<file path="config.mk">
export PLATFORM = asap7
export DESIGN_NAME = wb_stage
export DESIGN_NICKNAME = d
export VERILOG_FILES = /design/src/rtl/riscv_pkg.sv /design/src/rtl/load_align.sv /design/src/rtl/wb_stage.sv
export SDC_FILE = /design/constraint.sdc
export NUM_CORES = 1
export LEC_CHECK = 0
export ABC_AREA = 1
export BUFFER_PORTS_ARGS = -buffer_cell BUFx4_ASAP7_75t_R
export CORE_ASPECT_RATIO = 1.1
export CORE_MARGIN = 1
export CORE_UTILIZATION = 50
export CORNER = TC
export DETAILED_ROUTE_END_ITERATION = 16
export GPL_ROUTABILITY_DRIVEN = 0
export PLACE_DENSITY = 0.8
export SYNTH_ARGS = -nofsm -noshare
export SYNTH_HDL_FRONTEND = slang
export SYNTH_SLANG_ARGS = --single-unit
</file>
<file path="constraint.sdc">
# times in ps, capacitances in fF
create_clock -name clk -period 340 [get_ports clk]
set_clock_uncertainty 15 [all_clocks]
set_input_delay 17 -clock clk [delete_from_list [all_inputs] [get_ports clk]]
set_output_delay 17 -clock clk [all_outputs]
set_load 2 [all_outputs]
</file>
<file path="src/rtl/riscv_pkg.sv">
// Shared RV32I pipeline definitions used by the writeback stage and the
// MEM-stage bypass.
//   - writeback source selectors (WB_SEL_*)
//   - load funct3 encodings (FUNCT3_*)
//   - writeback FSM state type and slot record
package riscv_pkg;

  localparam int unsigned XLEN_DEFAULT = 32;

  localparam logic [1:0] WB_SEL_ALU  = 2'd0;
  localparam logic [1:0] WB_SEL_LOAD = 2'd1;
  localparam logic [1:0] WB_SEL_PC4  = 2'd2;
  localparam logic [1:0] WB_SEL_CSR  = 2'd3;

  localparam logic [2:0] FUNCT3_LB  = 3'b000;
  localparam logic [2:0] FUNCT3_LH  = 3'b001;
  localparam logic [2:0] FUNCT3_LW  = 3'b010;
  localparam logic [2:0] FUNCT3_LBU = 3'b100;
  localparam logic [2:0] FUNCT3_LHU = 3'b101;

  typedef enum logic [1:0] {
    EMPTY   = 2'd0,
    WRITE   = 2'd1,
    WAIT_LD = 2'd2
  } wb_state_t;

  // Contents of the single writeback slot. offset/funct3 are only
  // meaningful while a load waits for its data.
  typedef struct packed {
    logic [31:0] pc;
    logic [4:0]  rd;
    logic        rd_we;
    logic [31:0] data;
    logic [1:0]  offset;
    logic [2:0]  funct3;
    logic        misalign;
  } wb_slot_t;

endpackage

</file>
<file path="src/rtl/load_align.sv">
// Combinational load data alignment and sign/zero extension.
// Shared between the writeback stage and the MEM-stage bypass.
// Ports:
//   word_i     raw 32-bit word returned by data memory
//   offset_i   byte offset within the word (address[1:0])
//   funct3_i   load width/sign; unknown encodings behave as LW
//   data_o     aligned, extended load result
//   misalign_o access is not naturally aligned
module load_align
  import riscv_pkg::*;
(
  input  logic [31:0] word_i,
  input  logic [1:0]  offset_i,
  input  logic [2:0]  funct3_i,
  output logic [31:0] data_o,
  output logic        misalign_o
);

  logic [7:0]  byte_sel;
  logic [15:0] half_sel;

  always_comb begin
    byte_sel   = word_i[{offset_i, 3'b000} +: 8];
    half_sel   = offset_i[1] ? word_i[31:16] : word_i[15:0];
    data_o     = word_i;
    misalign_o = 1'b0;
    case (funct3_i)
      FUNCT3_LB:  data_o = {{24{byte_sel[7]}}, byte_sel};
      FUNCT3_LBU: data_o = {24'd0, byte_sel};
      FUNCT3_LH: begin
        data_o     = {{16{half_sel[15]}}, half_sel};
        misalign_o = offset_i[0];
      end
      FUNCT3_LHU: begin
        data_o     = {16'd0, half_sel};
        misalign_o = offset_i[0];
      end
      default: begin
        data_o     = word_i;
        misalign_o = (offset_i != 2'd0);
      end
    endcase
  end

endmodule

</file>
<file path="src/rtl/wb_stage.sv">
// RV32I writeback stage: single-entry slot between MEM and the register file.
// Optional feature macro: WB_INSTRET_EN (64-bit retired-instruction counter;
// when undefined, instret is tied to zero).
// Ports:
//   clk, rst_n                 clock, async active-low reset
//   in_valid/in_ready          MEM-stage handshake
//   in_pc, in_rd_addr, in_rd_we, in_wb_sel, in_alu_result, in_csr_rdata,
//   in_funct3                  retiring instruction fields
//   dmem_rvalid, dmem_rdata    data-memory load response
//   rd_addr, rd_data, rd_we    register-file write port
//   ld_pending, ld_pending_rd  load-use hazard information
//   retire_valid, retire_pc    retire pulse and PC
//   load_misalign              pulse when a misaligned load is dropped
//   instret                    retired-instruction count
module wb_stage
  import riscv_pkg::*;
#(
  parameter int unsigned XLEN = 32
) (
  input  logic            clk,
  input  logic            rst_n,
  input  logic            in_valid,
  output logic            in_ready,
  input  logic [XLEN-1:0] in_pc,
  input  logic [4:0]      in_rd_addr,
  input  logic            in_rd_we,
  input  logic [1:0]      in_wb_sel,
  input  logic [XLEN-1:0] in_alu_result,
  input  logic [XLEN-1:0] in_csr_rdata,
  input  logic [2:0]      in_funct3,
  input  logic            dmem_rvalid,
  input  logic [XLEN-1:0] dmem_rdata,
  output logic [4:0]      rd_addr,
  output logic [XLEN-1:0] rd_data,
  output logic            rd_we,
  output logic            ld_pending,
  output logic [4:0]      ld_pending_rd,
  output logic            retire_valid,
  output logic [XLEN-1:0] retire_pc,
  output logic            load_misalign,
  output logic [63:0]     instret
);

  wb_state_t   state_q, state_d;
  wb_slot_t    slot_q, slot_d;
  logic        accept;
  logic        is_load;
  logic [31:0] ld_data;
  logic        ld_misalign;

  // The load's offset/funct3 are latched at accept; alignment happens on the
  // returning word so the slot never stores the raw memory data.
  load_align u_load_align (
    .word_i     (dmem_rdata),
    .offset_i   (slot_q.offset),
    .funct3_i   (slot_q.funct3),
    .data_o     (ld_data),
    .misalign_o (ld_misalign)
  );

  assign in_ready = (state_q != WAIT_LD);
  assign accept   = in_valid & in_ready;
  assign is_load  = (in_wb_sel == WB_SEL_LOAD);

  always_comb begin
    state_d = state_q;
    slot_d  = slot_q;
    case (state_q)
      EMPTY, WRITE: begin
        if (accept) begin
          state_d         = is_load ? WAIT_LD : WRITE;
          slot_d.pc       = in_pc;
          slot_d.rd       = in_rd_addr;
          slot_d.rd_we    = in_rd_we;
          slot_d.offset   = in_alu_result[1:0];
          slot_d.funct3   = in_funct3;
          slot_d.misalign = 1'b0;
          case (in_wb_sel)
            WB_SEL_PC4: slot_d.data = in_pc + 32'd4;
            WB_SEL_CSR: slot_d.data = in_csr_rdata;
            default:    slot_d.data = in_alu_result;
          endcase
        end else begin
          state_d = EMPTY;
        end
      end
      WAIT_LD: begin
        if (dmem_rvalid) begin
          state_d         = WRITE;
          slot_d.data     = ld_data;
          slot_d.misalign = ld_misalign;
        end
      end
      default: state_d = EMPTY;
    endcase
  end

  always_ff @(posedge clk or negedge rst_n) begin
    if (!rst_n) begin
      state_q <= EMPTY;
      slot_q  <= '0;
    end else begin
      state_q <= state_d;
      slot_q  <= slot_d;
    end
  end

  assign rd_addr       = slot_q.rd;
  assign rd_data       = slot_q.data;
  assign rd_we         = (state_q == WRITE) & slot_q.rd_we & (slot_q.rd != 5'd0)
                         & ~slot_q.misalign;
  assign ld_pending    = (state_q == WAIT_LD);
  assign ld_pending_rd = ld_pending ? slot_q.rd : 5'd0;
  assign retire_valid  = (state_q == WRITE);
  assign retire_pc     = slot_q.pc;
  assign load_misalign = (state_q == WRITE) & slot_q.misalign;

`ifdef WB_INSTRET_EN
  logic [63:0] instret_q;

  always_ff @(posedge clk or negedge rst_n) begin
    if (!rst_n) begin
      instret_q <= '0;
    end else if (retire_valid) begin
      instret_q <= instret_q + 64'd1;
    end
  end

  assign instret = instret_q;
`else
  assign instret = '0;
`endif

endmodule

</file>
==> results of run 1 <==
==> metrics by stage <==
stage	hold slack [ps]	total power, mW
global placement	22.0	0.742
detailed placement	22.3	0.745
floorplan	-19.2	0.633
global route	0.201	1.01
CTS	0.215	0.972
finish	2.59	0.976
==> tightest hold or removal path: cells and delay by family <==
kind	cells	cell delay (ps)
and+or+nand+nor	1	14
buffers and inverters	2	41
AOI/OAI and AO/OA	3	29
==> registers in the layout, summed over array words and instances, names as in the netlist <==
signal	cells
rd_addr	5
state_q	2
slot_q	7
rd_data	32
retire_pc	32
==> metal layers <==
layer | up-vias | wire, µm | GRT usage (%)
M3 | 822 | 1450 | 26.8
M7 | - | 2 | 0
M2 | 4943 | 926 | 28.1
M5 | 2 | 157 | 4.38
M6 | 2 | 0 | 0
M1 | 3594 | - | -
M4 | 192 | 393 | 4.32
==> cells in the final DEF, fill, tap and decap left out <==
master and instances:
AND4x1 2, AO221x1 1, INVx2 3, XOR2x2 2, BUFx6f 3, AO21x1 74
DFFASRHQNx1 78, OAI21x1 41, BUFx2 206, BUFx10 1, NOR3x1 7, NAND3x1 23
INVx3 1, AND3x1 54, BUFx8 3, BUFx4 230, OR5x1 1, TIELOx1 64
NAND2x2 4, BUFx3 26, AOI22x1 24, OR3x1 9, XNOR2x2 3, AOI21x1 61
AO22x1 18, INVx4 1, INVx1 115, NAND2x1 106, AOI221x1 1, OR2x2 2
OAI22x1 1, NOR2x1 53, OA21x2 9, OA211x2 1, NOR2x2 2, AND2x2 57
TIEHIx1 78
==> logic make-up after synthesis <==
| kind of cell | count (synthesis) |
|---|---|
| DFF | 78 |
| AOI/OAI and AO/OA | 231 |
| and+or+nand+nor | 320 |
| other | 2 |
| buffers and inverters | 298 |
| xor gates and xnor gates | 5 |
==> timing repair <==
action,CTS,global route
endpoints found under the setup margin,1,4
setup buffers,0,3
pin swaps,0,1
hold buffers,203,2
hold endpoints to repair,155,2
==> power by group <==
part           total (mW)  internal [mW]  switching [mW]
Clock               0.184         0.0877          0.0967
Sequential          0.295          0.271          0.0231
Combinational       0.497          0.244           0.253
Total               0.976          0.603           0.372
==> cell type report <==
cell class	count	area (µm²)	area share [%]
clock inverters	2	0.160	0.112
repair buffers	455	40.3	28.1
multi-input cells	556	57.2	39.8
inverters	118	5.21	3.63
well taps	112	3.27	2.28
clock buffers	14	1.62	1.13
flip-flops and latches	78	29.6	20.6
tie cells	142	6.21	4.33
==> worst paths after layout <==
path | startpoint | to | slack [ps] | cells after the start
worst max-delay path | slot_q[5] | rd_data[22] | 10 | 10
worst min-delay path | in_alu_result[28] | rd_data[28] | 3 | 6
worst max register to register | slot_q[5] | rd_data[22] | 10 | 10
worst min register to register | rd_data[3] | rd_data[3] | 43 | 1
max in group asynchronous | rst_n | retire_pc[22] | 251 | 5
min in group asynchronous | rst_n | rd_data[8] | 5 | 5
==> results.py, run 1 <==
metrics = {
    "logic_synthesis": {
        "synth_top_area_share_pct": 28.0,
        "synth_area_leaders": "DFFASRHQNx1, BUFx2, NAND2x1",
        "synthAdderAreaFrac_pct": 0,
        "synth_common_cells": "BUFx2, INVx1, NAND2x1",
        "syn-cell-area_um2": 106,
        "ys_types": 33,
        "synth-simple-area-share_pct": 29.0,
        "synth_compound_area_share_pct": 24.4,
        "ys_seq_area_share_pct": 28.0,
        "synth.most_common_cell": "BUFx2",
        "syn-instance-count": 934,
        "synth_comb_area_leader": "simple AND/OR/NAND/NOR gates",
        "synth_flop_cell": "DFFASRHQNx1",
        "synth_warnings": 1,
        "async_flop_share_pct": 100,
        "synth_top_cell_by_area": "DFFASRHQNx1",
        "avgSynthCellArea_um2": 0.113,
        "synth-seq-cells": 78,
        "synth-xor-area-share_pct": 0.760,
    },
    "setup_path": {
        "path_buf_inv": 4,
        "path_class": "flip-flop to flip-flop",
        "cp_slowest_stage_delay_ps": 73,
        "cp.required_ps": 378,
        "slowest_stage": "DFFASRHQNx1",
        "worst_path_most_repeated_cell": "AOI21x1",
        "start_kind": "flip-flop",
        "endpoint_kind": "flip-flop",
        "timing.critical_path.cells": "BUFx3 > INVx1 > OR2x2 > AND3x1 > OAI21x1 > BUFx6f > NAND3x1 > AOI21x1 > AOI21x1 > BUFx2",
        "cp_top_family": "buffers and inverters",
        "critical_path_arrival_ps": 367,
        "cp_max_fo": 9,
    },
    "finish": {
        "final_net_count": 1503,
        "syn_to_final_growth_pct": 36.0,
        "num-fill-cells": 1094,
        "fin_util_pct": 68.7,
        "drive_above_1_share_pct": 40.6,
        "finalInstanceArea_um2": 143,
        "final_cell_count_no_fill": 1477,
        "antenna_cells": 0,
    },
    "sta": {
        "final_hold_viol_count": 0,
        "finalWorstSetupSlack_ps": 10.5,
        "min_period_over_period_pct": 96.9,
        "tightestPinTransition_ps": 153,
        "setup_tns_ps": 0,
        "max_freq_mhz": 3030,
        "relSlewSlack_pct": 52.3,
        "slew_violations": 0,
        "fin_crit_ps": 330,
        "rsz0062_at_grt": "false",
        "setup_viol": 0,
    },
    "pwr": {
        "power_density_nw_per_um2": 6800,
        "total_leakage_power_nw": 105,
        "peakVddDrop_mv": 2.18,
    },
    "place": {
        "dp_slack_ps": 18.8,
        "dp.cells": 1253,
        "dpl_cell_area_um2": 126,
        "hpwl_mm": 2.23,
        "portBuffers": 221,
    },
    "floorplanning": {
        "initial_core_util_pct": 50.5,
        "dieArea_um2": 273,
        "num_io_pins": 286,
        "rows": 56,
        "die_h_um": 17.2,
        "die_w_um": 15.9,
        "core_um2": 209,
    },
    "route": {
        "wl_mm": 2.93,
        "drtPass1Iterations": 6,
        "dr.first_iter.drc_count": 211,
        "ant_nets": 0,
        "viasPerCell": 6.47,
        "via_count": 9555,
        "drc": 0,
        "wl_per_cell_um": 1.99,
    },
    "clocking": {
        "cts_max_level": 3,
        "clk_pin_slew_ps": 27,
        "cts_sinks": 78,
        "cts_tree": "done",
        "cts-buffers-inserted": 9,
        "clockRootBuffer": "BUFx4",
        "clock_latency_ps": 65,
        "clockBufferDepth": 2,
    },
    "grt": {
        "gr-total-overflow": 0,
        "track_usage_pct": 13.0,
        "grt_max_degree": 63,
        "grt_pass1_wl_mm": 4.52,
        "grt_pass1_vias": 9163,
    },
    "status": {
        "status": "finished clean",
    },
    "job": {
        "max_cap_violations": 0,
    },
    "worst_hold_path": {
        "hold_class": "input port to flip-flop",
    },
}
Power figures use the tool's default switching activity.
==> inputs of run 2 (changes only) <==
--- a/config.mk
+++ b/config.mk
@@ -9,11 +9,11 @@
 export BUFFER_PORTS_ARGS = -buffer_cell BUFx4_ASAP7_75t_R
 export CORE_ASPECT_RATIO = 1.1
 export CORE_MARGIN = 1
-export CORE_UTILIZATION = 50
+export CORE_UTILIZATION = 53
 export CORNER = TC
 export DETAILED_ROUTE_END_ITERATION = 16
 export GPL_ROUTABILITY_DRIVEN = 0
-export PLACE_DENSITY = 0.8
+export PLACE_DENSITY = 0.93
 export SYNTH_ARGS = -nofsm -noshare
 export SYNTH_HDL_FRONTEND = slang
 export SYNTH_SLANG_ARGS = --single-unit
==> results.py, run 2 (synthesized netlist as in run 1, its figures left out) <==
metrics = {
    "worst_hold_path": {
        "hold_class": "input port to flip-flop",
        "min_from": "in_alu_result[0]",
    },
    "finish": {
        "fin_util_pct": 73.6,
        "num-fill-cells": 864,
        "final_net_count": 1498,
        "syn_to_final_growth_pct": 36.2,
        "layout_commonest_cell": "BUFx4",
        "finalInstanceArea_um2": 144,
        "antenna_cells": 0,
        "drive_above_1_share_pct": 40.4,
        "final_cell_count_no_fill": 1468,
        "final_cell_mix": "BUFx4, BUFx2, INVx1",
    },
    "clocking": {
        "cts-buffers-inserted": 9,
        "clockBufferDepth": 2,
        "clockRootBuffer": "BUFx4",
        "clk_pin_slew_ps": 26,
        "cts_tree": "done",
        "cts_sinks": 78,
        "cts_max_level": 3,
        "clock_latency_ps": 66,
    },
    "floorplanning": {
        "die_w_um": 15.5,
        "dieArea_um2": 260,
        "rows": 54,
        "initial_core_util_pct": 54.0,
        "num_io_pins": 286,
        "die_h_um": 16.8,
        "core_um2": 195,
    },
    "setup_path": {
        "path_buf_inv": 3,
        "timing.critical_path.cells": "BUFx4f > OR2x2 > AND3x1 > OAI21x1 > BUFx8 > NAND3x1 > AOI21x1 > AOI21x1 > BUFx2",
        "cp_max_fo": 24,
        "cp_slowest_stage_delay_ps": 69,
        "critical_path_arrival_ps": 368,
        "endpoint_kind": "flip-flop",
        "r2r-start": "slot_q[5]",
        "worst_path_most_repeated_cell": "AOI21x1",
        "slowest_stage": "DFFASRHQNx1",
        "path_class": "flip-flop to flip-flop",
        "cp_top_family": "buffers and inverters",
        "critPathLaunch": "slot_q[5]",
        "start_kind": "flip-flop",
        "cp.required_ps": 374,
    },
    "pwr": {
        "peakVddDrop_mv": 2.43,
        "finalPower_mw": 1.01,
        "total_leakage_power_nw": 105,
        "power_density_nw_per_um2": 7060,
    },
    "grt": {
        "track_usage_pct": 14.2,
        "gr-total-overflow": 0,
        "grt_pass1_vias": 9432,
        "grt_pass1_wl_mm": 4.69,
        "grt_max_degree": 79,
    },
    "route": {
        "drc": 0,
        "dr.first_iter.drc_count": 208,
        "wl_per_cell_um": 2.08,
        "ant_nets": 0,
        "via_count": 9674,
        "wl_mm": 3.05,
        "drtPass1Iterations": 4,
        "viasPerCell": 6.59,
    },
    "place": {
        "dp.cells": 1242,
        "portBuffers": 221,
        "hpwl_mm": 2.24,
        "dp_slack_ps": 30.3,
        "dpl_cell_area_um2": 126,
    },
    "sta": {
        "setup_viol": 0,
        "setup_tns_ps": 0,
        "finalWorstSetupSlack_ps": 6.27,
        "whs_ps": 4.08,
        "slew_violations": 0,
        "max_freq_mhz": 3000,
        "rsz0062_at_grt": "false",
        "fin_crit_ps": 334,
        "min_period_over_period_pct": 98.2,
        "relSlewSlack_pct": 57.3,
        "final_hold_viol_count": 0,
        "tightestPinTransition_ps": 137,
    },
    "job": {
        "max_cap_violations": 0,
    },
    "status": {
        "status": "finished clean",
    },
}
[run 2: changes by cell type in the layout (fill, tap and decap cells not counted), sizes merged]
| cell | before | now |
|---|---|---|
| CKINVDC | 0 | 1 |
| BUF | 469 | 464 |
| INV | 120 | 119 |
[run 2: cell type report]
type / instances / area [µm²] / share of cell area (%)
Sequential cell: 78 / 29.6 / 20.6
Tie cell: 142 / 6.21 / 4.32
Clock buffer: 14 / 1.88 / 1.31
Clock inverter: 2 / 0.408 / 0.284
Multi-Input combinational cell: 556 / 57.3 / 39.8
Inverter: 118 / 5.21 / 3.62
Tap cell: 108 / 3.15 / 2.19
Timing Repair Buffer: 450 / 40.1 / 27.9
[run 2: what timing repair did]
item / CTS / global route
setup endpoints to repair: 0 / 4
setup buffers: 0 / 1
hold endpoints to repair: 154 / 0
hold buffers: 209 / 0
[run 2: metal layers]
metal / wire length, µm / up-vias / GRT usage, %
M6: 0 / 0 / 0
M4: 394 / 216 / 4.18
M1: - / 3583 / -
M3: 1550 / 876 / 30.5
M7: 0 / - / 0
M5: 202 / 0 / 5.60
M2: 898 / 4999 / 28.6
[run 2: final timing paths]
path                            endpoint  slack [ps]  cells after the start
setup / recovery             rd_data[24]           6                      9
hold / removal                rd_data[0]           4                      5
setup reg to reg             rd_data[24]           6                      9
hold reg to reg               rd_data[4]          44                      1
max in group asynchronous     rd_data[6]         260                      5
min in group asynchronous  retire_pc[21]          12                      5
[run 2: report_power, final]
group	internal [mW]	switching [mW]	total (mW)	leakage [nW]
Sequential	0.271	0.0243	0.296	13.5
Combinational	0.251	0.259	0.509	89.1
Clock	0.107	0.102	0.209	2.72
[run 2: tightest hold or removal path: stages]
cell and delay [ps]:
BUFx2 15, BUFx4 25, AO21x1 21, AOI21x1 13
AOI22x1 10
